File: src/rtl/seg7_scan_monitor_if.sv
// Display-bus bundle for the 7-segment scan monitor.
// Carries the observed digit enables / segment lines and the recovered codes,
// error flags and frame-complete pulse. The driver side uses master, the monitor uses slave.
interface seg7_scan_monitor_if #(
    parameter int N_DIG = 4
);
    logic [N_DIG-1:0]   i_an;   // digit enables, active-low
    logic [6:0]         i_seg;  // segments, active-low, bit0 = a .. bit6 = g
    logic [4*N_DIG-1:0] o_dat;  // recovered codes, digit i at [4i+3:4i]
    logic [N_DIG-1:0]   o_err;  // last capture for digit i was not a table pattern
    logic               o_vld;  // one-cycle frame-complete pulse

    modport master (
        output i_an,
        output i_seg,
        input  o_dat,
        input  o_err,
        input  o_vld
    );

    modport slave (
        input  i_an,
        input  i_seg,
        output o_dat,
        output o_err,
        output o_vld
    );
endinterface

File: src/rtl/seg7_scan_monitor.sv
// Recovers 4-bit codes from a multiplexed active-low 7-segment bus and flags unknown patterns.
// Latency: capture lands STABLE+1 edges after the first edge that samples a constant input.
// Backpressure: none; passive observer, outputs are registered and never stall the bus.
//
// Ports: i_clk, i_rst (synchronous, active-high); bus.i_an / bus.i_seg observed,
//        bus.o_dat / bus.o_err / bus.o_vld produced.
module seg7_scan_monitor #(
    parameter int N_DIG  = 4,
    parameter int STABLE = 3
) (
    input  logic                  i_clk,
    input  logic                  i_rst,
    seg7_scan_monitor_if.slave    bus
);

    localparam logic [3:0] RUN_MAX = 4'(STABLE);
    localparam logic [3:0] RUN_CAP = 4'(STABLE - 1);

    // Synchroniser stages and the previous synchronised sample.
    logic [N_DIG-1:0]   s1_an,  s2_an,  p2_an;
    logic [6:0]         s1_seg, s2_seg, p2_seg;

    logic [3:0]         run;
    logic [N_DIG-1:0]   seen;
    logic [4*N_DIG-1:0] dat_q;
    logic [N_DIG-1:0]   err_q;
    logic               vld_q;

    logic               sample_ok;
    logic               same;
    logic               capture;
    logic [4:0]         dec;
    logic [N_DIG-1:0]   seen_upd;
    logic               frame_done;

    // Returns {hit, code}; hit is 0 for patterns outside the table.
    function automatic logic [4:0] decode(input logic [6:0] seg);
        logic [4:0] r;
        r = 5'b0_0000;
        case (seg)
            7'b1000000: r = {1'b1, 4'h0};
            7'b1111001: r = {1'b1, 4'h1};
            7'b0100100: r = {1'b1, 4'h2};
            7'b0110000: r = {1'b1, 4'h3};
            7'b0011001: r = {1'b1, 4'h4};
            7'b0010010: r = {1'b1, 4'h5};
            7'b0000010: r = {1'b1, 4'h6};
            7'b1111000: r = {1'b1, 4'h7};
            7'b0000000: r = {1'b1, 4'h8};
            7'b0011000: r = {1'b1, 4'h9};
            7'b1111111: r = {1'b1, 4'hA};  // blank digit
            7'b0000011: r = {1'b1, 4'hB};
            7'b1000110: r = {1'b1, 4'hC};
            7'b0100001: r = {1'b1, 4'hD};
            7'b0000110: r = {1'b1, 4'hE};
            7'b0001110: r = {1'b1, 4'hF};
            default:    r = 5'b0_0000;
        endcase
        return r;
    endfunction

    always_comb begin
        // Exactly one enable low means a digit is being driven; anything else is idle.
        sample_ok = $onehot(~s2_an);
        same      = (s2_an == p2_an) && (s2_seg == p2_seg);
        // Fires only on the STABLE-1 -> STABLE step, so a long window captures once.
        capture   = sample_ok && same && (run == RUN_CAP);
        dec       = decode(s2_seg);
        seen_upd  = seen;
        for (int i = 0; i < N_DIG; i++) begin
            if (!s2_an[i]) begin
                seen_upd[i] = 1'b1;
            end
        end
        frame_done = capture && (&seen_upd);
    end

    always_ff @(posedge i_clk) begin
        if (i_rst) begin
            s1_an  <= '1;
            s1_seg <= '1;
            s2_an  <= '1;
            s2_seg <= '1;
            p2_an  <= '1;
            p2_seg <= '1;
            run    <= '0;
            seen   <= '0;
            dat_q  <= '0;
            err_q  <= '0;
            vld_q  <= 1'b0;
        end else begin
            s1_an  <= bus.i_an;
            s1_seg <= bus.i_seg;
            s2_an  <= s1_an;
            s2_seg <= s1_seg;
            p2_an  <= s2_an;
            p2_seg <= s2_seg;

            if (!sample_ok) begin
                run <= '0;
            end else if (same) begin
                if (run != RUN_MAX) begin
                    run <= run + 4'd1;
                end
            end else begin
                run <= 4'd1;
            end

            vld_q <= frame_done;

            if (capture) begin
                for (int i = 0; i < N_DIG; i++) begin
                    if (!s2_an[i]) begin
                        // A miss keeps the last good code and only raises the flag.
                        if (dec[4]) begin
                            dat_q[4*i +: 4] <= dec[3:0];
                        end
                        err_q[i] <= ~dec[4];
                    end
                end
                seen <= frame_done ? '0 : seen_upd;
            end
        end
    end

    assign bus.o_dat = dat_q;
    assign bus.o_err = err_q;
    assign bus.o_vld = vld_q;

endmodule

File: src/flat_wrapper.sv
// flat-port wrapper written by rule: the top's interface ports become plain ports
module seg7_scan_monitor_flat 
#(
    parameter int N_DIG  = 4,
    parameter int STABLE = 3
)
  (i_clk, i_rst, bus_i_an, bus_i_seg, bus_o_dat, bus_o_err, bus_o_vld);
  seg7_scan_monitor_if #(.N_DIG(N_DIG)) bus_i ();
  input  logic i_clk;
  input  logic i_rst;
  input wire logic [$bits(bus_i.i_an)-1:0] bus_i_an;
  input wire logic [$bits(bus_i.i_seg)-1:0] bus_i_seg;
  output wire logic [$bits(bus_i.o_dat)-1:0] bus_o_dat;
  output wire logic [$bits(bus_i.o_err)-1:0] bus_o_err;
  output wire logic [$bits(bus_i.o_vld)-1:0] bus_o_vld;
  assign bus_i.i_an = bus_i_an;
  assign bus_i.i_seg = bus_i_seg;
  assign bus_o_dat = bus_i.o_dat;
  assign bus_o_err = bus_i.o_err;
  assign bus_o_vld = bus_i.o_vld;
  seg7_scan_monitor #(.N_DIG(N_DIG), .STABLE(STABLE)) u_core (.i_clk(i_clk), .i_rst(i_rst), .bus(bus_i));
endmodule
File: config.mk
export PLATFORM = ihp-sg13g2
export DESIGN_NAME = seg7_scan_monitor_flat
export DESIGN_NICKNAME = d
export VERILOG_FILES = /design/src/rtl/seg7_scan_monitor_if.sv /design/src/rtl/seg7_scan_monitor.sv /design/src/flat_wrapper.sv
export SDC_FILE = /design/constraint.sdc
export NUM_CORES = 1
export LEC_CHECK = 0
export BUFFER_PORTS_ARGS = -buffer_cell sg13g2_buf_2
export CAP_MARGIN = 0
export CORE_MARGIN = 22
export CORE_UTILIZATION = 37
export CTS_BUF_LIST = sg13g2_buf_8
export DETAILED_ROUTE_END_ITERATION = 8
export GPL_TIMING_DRIVEN = 0
export PLACE_DENSITY_LB_ADDON = 0.3
export SETUP_SLACK_MARGIN = 0.1
export SYNTH_ARGS = -nofsm -noshare
export SYNTH_HDL_FRONTEND = slang
export SYNTH_SLANG_ARGS = --single-unit
export TNS_END_PERCENT = 50
File: constraint.sdc
create_clock -name i_clk -period 1.8 [get_ports i_clk]
set_clock_uncertainty 0.1 [all_clocks]
set_input_delay 0.27 -clock i_clk [delete_from_list [all_inputs] [get_ports i_clk]]
set_output_delay 0.27 -clock i_clk [all_outputs]
set_load 0.02 [all_outputs]
==> results.toml, run 1 <==
[placement]
port_buffers = 32
gp_congestion = 0.505
hpwl_um = 6910
place_area_mm2 = 0.00643
place_inst = 405
place_ws_ns = -0.195

[drt]
vias_per_cell = 5.20
wl_um = 9230
wl_metal2_um = 4710
ant_nets = 0
wl_metal3_um = 4330
first_pass_iters = 4
num_vias = 2248
drt_iter0_drc = 65
drcViolationCount = 0
metal4_length_um = 186
wire_per_inst_um = 21.4

[floorplan]
tap_cells = 0
io_pins = 34
core_area_mm2 = 0.0148
dieHeight_um = 167
initial_utilization_pct = 37.6
fp.dieArea_mm2 = 0.0278
rows = 32
die_w_um = 167

[clock_network]
clockBufferDepth = 2
numCtsBuffers = 17
clk_pin_slew_worst_paths_ns = 0.03
cts_max_level = 4
cts_root_buf = "buf_8"
clk_latency_ns = 0.22
clock_sinks = 62
cts_tree = "built"

[worst_setup_path]
r2r_cells = 9
crit_arrival_ns = 1.64
r2r-start = "u_core.s2_seg[3]"
cpMostUsedCell = "buf_2"
critPathKind = "reg2reg"
crit_chain = "buf_8 -> buf_2 -> xnor2_1 -> nand3_1 -> nor3_2 -> nand2_2 -> buf_2 -> or3_2 -> mux2_1"
critPathSlowestCell = "dfrbpq_1"
endpoint_kind = "register"
cp_max_fo = 8
startpoint = "u_core.s2_seg[3]"
worstPathRequired_ns = 1.80
critPathLaunchType = "register"
slowest_delay_ns = 0.23

[synth]
synth_comb_area_leader = "simple AND/OR/NAND/NOR gates"
synthTopCellsByArea = "dfrbpq_1, or2_1, mux2_1"
synth.top_cell.area_share_pct = 54.5
synth-xor-area-share_pct = 4.17
synthMuxAreaShare_pct = 4.23
synth.distinct_cells = 33
yosysWarnings = 1
avgSynthCellArea_um2 = 18.9
synth_compound_gate_area_share_pct = 7.58
yosysMostFrequentCell = "dfrbpq_1"
synth-main-ff-cell = "dfrbpq_1"
synth_cells = 295
yosysTopAreaCell = "dfrbpq_1"
synth_common_cells = "dfrbpq_1, or2_1, nor2b_1, nand2_1, o21ai_1"
synthSimpleGateAreaFrac_pct = 21.6
ys_ff_latch = 62
synth_seq_area_share_pct = 54.5
syn_area_mm2 = 0.00557

[global_route]
grt_pass1_vias = 2357
antenna_found_initial = 0
grt_pass1_wl_um = 14700
groute.usage.overall_pct = 4.70
grt_max_degree = 17
grt-ovfl-total = 0

[sta]
timing.final.crit_share_pct = 91.0
fin_crit_ns = 1.64
worstMarginPinSlew_ns = 0.244
timing.fmax_ghz = 0.610
whs_ns = 0.111
slew_headroom_pct = 90.3
finalWorstSetupSlack_ns = 0.162
setup_violations = 0
fanout_violations = 1
rsz0062_at_grt = "false"
slew_violations = 0
hold_violations = 0

[outcome]
status = "complete, but fails checks"
violations = "max-fanout violations"

[power]
switching_share_pct = 15.7
p_seq_share_pct = 59.7
p_switching_mw = 0.483
powerDensity_mw_per_mm2 = 441
combPwrFrac_pct = 5.4
ir_drop_v = 0.00912
leakagePower_nw = 528
p_int_mw = 2.59
p_clk_share_pct = 34.9

[finish]
nFillCells = 891
final_cells = 432
multiInputGateArea_mm2 = 0.00211
drive_gt1_share_pct = 20.1
antenna_cells_inserted = 0
stdcell_area_mm2 = 0.00696
area_delta_synth_final_pct = 24.9
nets = 445
seq_area_mm2 = 0.00304

[job]
drv_cap = 0

[worst_hold_path]
min-delay-start = "bus_i_seg[3]"
whs_path_depth = 2
min_path_type = "in2reg"
critical path: cells and delay by family (launching register included):
family / cells / cell delay, ns
flops: 1 / 0.23
xor+xnor: 1 / 0.11
mux: 1 / 0.15
simple gates: 4 / 0.59
buf+inv: 3 / 0.34
cell type report:
| type | count | share of cell area (%) |
|---|---|---|
| tie | 62 | 6.47 |
| clock buffer | 17 | 5.76 |
| timing repair buffer | 57 | 7.43 |
| inverter | 13 | 1.02 |
| multi-input combinational | 201 | 30.3 |
| buffer | 18 | 5.27 |
| sequential | 62 | 43.6 |
| clock inverter | 2 | 0.156 |
registers in the layout, indices dropped and copies added, names as in the netlist, 7 cells and up:
name / count
u_core.s1_seg: 7
u_core.s2_seg: 7
u_core.bus.o_dat: 16
u_core.p2_seg: 7
metal layers:
metal	up-vias	share of wire, %	track usage, %
Metal1	1244	-	-
Metal2	961	51	11.2
Metal3	43	47	7.94
Metal4	0	2.0	0.0323
Metal5	-	0	0
layout by cell type (no fill, tap or decap), types with 8 or more instances in the layout:
cell type,synthesis,layout
xnor2_1,13,13
buf_1,5,16
nand2_1,20,20
nor2_1,12,11
dfrbpq_1,62,62
a21oi_1,12,12
mux2_1,13,13
nor2b_1,24,23
nand4_1,9,9
or2_1,28,28
o21ai_1,20,20
nor3_1,9,8
tiehi,1,62
buf_2,1,45
inv_1,13,15
buf_8,6,24
final timing paths:
kind	slack (ns)	endpoint
min	0.11	u_core.s1_seg[3]
max	0.16	u_core.bus.o_dat[8]
min reg2reg	0.18	u_core.s2_seg[0]
max reg2reg	0.16	u_core.bus.o_dat[8]
power by group through the flow:
| stage | clock network (mW) | logic, mW | registers (mW) |
|---|---|---|---|
| finish | 1.07 | 0.166 | 1.83 |
| global route | 1.15 | 0.183 | 1.83 |
| CTS | 1.09 | 0.159 | 1.83 |
| detailed placement | 0 | 0.148 | 1.85 |
| global placement | 0 | 0.140 | 1.85 |
| floorplan | 0 | 0.110 | 1.84 |
logic make-up (layout without fill, tap and decap cells):
| family | after synthesis | count (layout) |
|---|---|---|
| mux | 13 | 13 |
| flops | 62 | 62 |
| other cells | 1 | 62 |
| simple gates | 129 | 129 |
| compound gates | 43 | 43 |
| xor+xnor | 16 | 16 |
| buf+inv | 31 | 107 |
through the flow:
step | utilization (%) | TNS, ns | power, mW
final | 47.0 | 0 | 3.07
after global placement | 42.6 | 0 | 1.98
after floorplan | - | 0 | 1.95
after global routing | 47.0 | 0 | 3.16
after CTS | 46.6 | 0 | 3.08
after detailed placement | 43.4 | -1.88 | 1.99
repair_timing:
action | in CTS | in global routing
gates resized for setup | 7 | 9
hold buffers | 0 | 0
hold endpoints to repair | 0 | 0
gates cloned | 0 | 0
setup buffers | 4 | 4
pin swaps | 3 | 4
setup endpoints to repair | 24 | 24
Note: power is estimated with default switching activity, not from simulation.
==> run 2, diff against run 1 <==
--- a/config.mk
+++ b/config.mk
@@ -7,8 +7,8 @@
 export LEC_CHECK = 0
 export BUFFER_PORTS_ARGS = -buffer_cell sg13g2_buf_2
 export CAP_MARGIN = 0
-export CORE_MARGIN = 22
-export CORE_UTILIZATION = 37
+export CORE_MARGIN = 20
+export CORE_UTILIZATION = 35
 export CTS_BUF_LIST = sg13g2_buf_8
 export DETAILED_ROUTE_END_ITERATION = 8
 export GPL_TIMING_DRIVEN = 0
==> run 2 against run 1 <==
Net effect: the flow still finishes with violations (max-fanout violations); critical path depth unchanged; sequential cell count unchanged; total power is essentially flat; non-clock buffer count is 2 lower; hold slack improved by 0.00052 ns; highest routed layer unchanged; routed wire length increased by 0.99%; sequential share of layout area is essentially flat.
==> results.toml, run 2 (same netlist as run 1, synthesis figures left out) <==
[finish]
nets = 443
final_cell_mix = "tiehi, dfrbpq_1, buf_2"
layout_commonest_cell = "tiehi"
area_delta_synth_final_pct = 24.8
fin_util_pct = 45.7
drive_gt1_share_pct = 20.2
largest_register_ffs = 16
antenna_cells_inserted = 0

[placement]
gp_congestion = 0.503
port_buffers = 32
place_ws_ns = -0.217
hpwl_um = 7000

[worst_setup_path]
cp_max_fo = 8
crit_chain = "buf_2 -> buf_1 -> and2_1 -> a21oi_1 -> o21ai_1 -> nor4_2 -> buf_2 -> or3_2 -> mux2_1"
worstSetupEndpoint = "u_core.bus.o_dat[0]"
worstPathRequired_ns = 1.80
critPathKind = "reg2reg"
cp_num_buf_inv = 3
startpoint = "u_core.s2_seg[6]"
cp.depth = 9
rrSetupSlack_ns = 0.16
cp_top_family = "simple AND/OR/NAND/NOR gates"
r2r_end = "u_core.bus.o_dat[0]"
cpMostUsedCell = "buf_2"
endpoint_kind = "register"
critPathSlowestCell = "dfrbpq_1"
r2r_cells = 9
slowest_delay_ns = 0.23
critPathLaunchType = "register"
crit_arrival_ns = 1.64
r2r-start = "u_core.s2_seg[6]"

[sta]
setup_violations = 0
worstMarginPinSlew_ns = 0.257
hold_violations = 0
slew_headroom_pct = 89.8
timing.fmax_ghz = 0.612
timing.final.crit_share_pct = 90.8
fin_crit_ns = 1.64
slew_violations = 0
fanout_violations = 1
rsz0062_at_grt = "false"
finalWorstSetupSlack_ns = 0.165
tns_ns = 0

[global_route]
grt_pass1_vias = 2486
grt-ovfl-total = 0
antenna_found_initial = 0
grt_pass1_wl_um = 15300
grt_max_degree = 17
groute.usage.overall_pct = 4.87

[worst_hold_path]
whs_path_depth = 2
min_path_type = "in2reg"

[power]
powerDensity_mw_per_mm2 = 441
leakagePower_nw = 557
ir_drop_v = 0.00409
power_mw = 3.07

[drt]
first_pass_iters = 4
wl_um = 9320
ant_nets = 0
vias_per_cell = 5.34
num_vias = 2296
wl_metal2_um = 4670
wl_metal3_um = 4420
drcViolationCount = 0
metal4_length_um = 217
drt_iter0_drc = 96
wire_per_inst_um = 21.7
top_layer = "Metal4"

[clock_network]
cts_hold_buf = 0
cts_max_level = 4
clockBufferDepth = 2
clock_sinks = 62
numCtsBuffers = 17
cts_tree = "built"
clk_latency_ns = 0.22
cts_root_buf = "buf_8"
clk_pin_slew_worst_paths_ns = 0.03

[floorplan]
rows = 32
dieHeight_um = 166
core_area_mm2 = 0.0152
io_pins = 34
tap_cells = 0
fp.dieArea_mm2 = 0.0276
die_w_um = 166
initial_utilization_pct = 36.6

[job]
drv_cap = 0

[outcome]
status = "complete, but fails checks"
violations = "max-fanout violations"
[run 2: metal layers]
layer   vias to the layer above  track usage (%)
Metal1                     1242                -
Metal2                     1000             11.4
Metal3                       54             8.35
Metal4                        0           0.0324
Metal5                        -                0
[run 2: how the worst min path moves through the flow]
stage                                  end        startpoint  slack (ns)
after CTS                 u_core.s1_seg[6]      bus_i_seg[6]         0.1
after global placement     u_core.s2_an[2]   u_core.s1_an[2]        0.17
after floorplan            u_core.s2_an[0]   u_core.s1_an[0]        0.17
after detailed placement  u_core.s2_seg[4]  u_core.s1_seg[4]        0.17
final                     u_core.s1_seg[6]      bus_i_seg[6]        0.11
after global routing      u_core.s1_seg[0]      bus_i_seg[0]         0.1
[run 2: report_power, final]
part	switching [mW]	total, mW	internal (mW)
Clock	0.382	1.07	0.688
Combinational	0.0881	0.165	0.0770
Sequential	0.0103	1.83	1.82
[run 2: area by class of cell]
class | count | area (um^2)
Fill cell | 903 | 8260
Tie cell | 62 | 450
Clock inverter | 2 | 10.9
Inverter | 13 | 70.8
Clock buffer | 17 | 401
Buffer | 18 | 367
Multi-Input combinational cell | 201 | 2110
Sequential cell | 62 | 3040
Timing Repair Buffer | 55 | 512
[run 2: timing repair]
| item | in CTS | in global routing |
|---|---|---|
| setup endpoints to repair | 24 | 24 |
| setup buffers | 4 | 2 |
| pin swaps | 3 | 7 |
| resized for setup | 8 | 10 |
[run 2: worst reg2reg max path, stage delays in order, from the launching register on]
cell and delay (ns):
dfrbpq_1 0.23, buf_2 0.12, buf_1 0.17, and2_1 0.14
a21oi_1 0.04, o21ai_1 0.14, nor4_2 0.07, buf_2 0.12
or3_2 0.23, mux2_1 0.15
[run 2: metrics by stage]
step | hold WS, ns | area [um^2] | std cells
after floorplan | 0.166 | 6020 | 356
after global placement | 0.169 | 6310 | 388
after detailed placement | 0.169 | 6430 | 405
after CTS | 0.0992 | 6910 | 428
after global routing | 0.0985 | 6960 | 430
final | 0.112 | 6960 | 430
==> run 3, diff against run 2 <==
==> constraint.sdc (replaced) <==
create_clock -name i_clk -period 2 [get_ports i_clk]
set_clock_uncertainty 0.1 [all_clocks]
set_input_delay 0.3 -clock i_clk [delete_from_list [all_inputs] [get_ports i_clk]]
set_output_delay 0.3 -clock i_clk [all_outputs]
set_load 0.02 [all_outputs]
==> run 3 against run 2 <==
Net effect: the run still ends with max-fanout violations unresolved; global-route usage is essentially flat; sequential cell count is the same; total power shrank 10%; setup slack gained 0.034 ns; critical path type unchanged.
==> results.toml, run 3 (same netlist as run 1, synthesis figures left out) <==
[worst_setup_path]
r2r_end = "u_core.seen[2]"
endpoint_kind = "register"
r2r-start = "u_core.s2_an[2]"
rrSetupSlack_ns = 0.20
startpoint = "u_core.s2_an[2]"
critPathKind = "reg2reg"
cp_max_fo = 8
worstPathRequired_ns = 1.99
r2r_cells = 10
worstSetupEndpoint = "u_core.seen[2]"
crit_arrival_ns = 1.79
critPathLaunchType = "register"

[sta]
slew_headroom_pct = 90.2
slew_violations = 0
timing.fmax_ghz = 0.555
setup_violations = 0
fanout_violations = 1
timing.final.crit_share_pct = 90.1
tns_ns = 0
whs_ns = 0.142
fin_crit_ns = 1.80
rsz0062_at_grt = "true"
hold_violations = 0
worstMarginPinSlew_ns = 0.245

[clock_network]
cts_hold_buf = 0
cts_root_buf = "buf_8"
clk_pin_slew_worst_paths_ns = 0.03
clk_latency_ns = 0.22
cts_tree = "built"
clock_sinks = 62
cts_max_level = 4
numCtsBuffers = 17
clockBufferDepth = 2

[floorplan]
core_area_mm2 = 0.0152
die_w_um = 166
rows = 32
io_pins = 34
initial_utilization_pct = 36.6
tap_cells = 0
dieHeight_um = 166
fp.dieArea_mm2 = 0.0276

[global_route]
grt_max_degree = 17
grt_pass1_vias = 2457
antenna_found_initial = 0
groute.usage.overall_pct = 4.83
grt_pass1_wl_um = 15200
grt-ovfl-total = 0

[drt]
vias_per_cell = 5.30
first_pass_iters = 4
ant_nets = 0
wire_per_inst_um = 21.7
num_vias = 2267
drcViolationCount = 0
wl_um = 9280
drt_iter0_drc = 107

[finish]
seq_area_mm2 = 0.00304
nFillCells = 911
stdcell_area_mm2 = 0.00689
drive_gt1_share_pct = 17.1
area_delta_synth_final_pct = 23.6
multiInputGateArea_mm2 = 0.00209
antenna_cells_inserted = 0
final_cells = 428
nets = 441
largest_register_ffs = 16
final_cell_mix = "dfrbpq_1, tiehi, buf_2"

[power]
leakagePower_nw = 559
ir_drop_v = 0.00351
powerDensity_mw_per_mm2 = 400
power_mw = 2.75

[placement]
place_inst = 405
gp_congestion = 0.503
place_area_mm2 = 0.00643
port_buffers = 32
hpwl_um = 7000

[outcome]
status = "complete, but fails checks"
violations = "max-fanout violations"

[job]
drv_cap = 0

[worst_hold_path]
min_path_type = "in2reg"
==> run 3: changes by cell type in the layout (fill, tap and decap cells not counted), sizes merged <==
cell	change
buf	-2
==> run 3: layout make-up <==
cell class,count,area share (%)
inverter,13,1.03
clock inverter,2,0.158
buffer,18,5.32
multi-input combinational,201,30.4
timing repair buffer,53,6.71
sequential,62,44.1
tie,62,6.53
clock buffer,17,5.82
==> run 3: worst min path at each step <==
stage,slack [ns],end,startpoint,cells past startpoint
2_1_floorplan,0.17,u_core.s2_an[0],u_core.s1_an[0],1
3_3_place_gp,0.17,u_core.s2_an[2],u_core.s1_an[2],1
3_5_place_dp,0.17,u_core.s2_seg[4],u_core.s1_seg[4],1
4_1_cts,0.13,u_core.s1_seg[6],bus_i_seg[6],2
5_1_grt,0.13,u_core.s1_seg[0],bus_i_seg[0],2
6_report,0.14,u_core.s1_seg[6],bus_i_seg[6],2
==> run 3: power breakdown <==
part	total [mW]	internal (mW)	switching, mW
logic	0.143	0.0652	0.0773
registers	1.65	1.64	0.00923
clock network	0.961	0.619	0.342
total	2.75	2.32	0.428
==> run 3: per-layer routing <==
metal	vias up	wire [um]	track usage, %
Metal3	41	4340	8.30
Metal2	984	4720	11.3
Metal1	1242	-	-
Metal5	-	0	0
Metal4	0	211	0.0324
==> run 3: what timing repair did <==
action,4_1_cts,5_1_grt
pin swaps,1,1
setup buffers,1,3
endpoints found under the setup margin,8,20
gates resized for setup,0,2
==> run 3: worst max-delay path, stage by stage, from the launching register on <==
cell,delay [ns]
dfrbpq_1,0.18
buf_8,0.08
buf_1,0.19
xor2_1,0.16
nand3_1,0.16
a21oi_2,0.17
nand2_2,0.12
buf_4,0.10
buf_1,0.16
o21ai_1,0.13
nor2b_1,0.13
==> run 3: stage by stage <==
stage	worst slack, ns	util, %
2_1_floorplan	0.578	-
3_3_place_gp	0.366	41.5
3_5_place_dp	-0.0170	42.3
4_1_cts	0.133	45.0
5_1_grt	0.0795	45.3
6_report	0.199	45.3
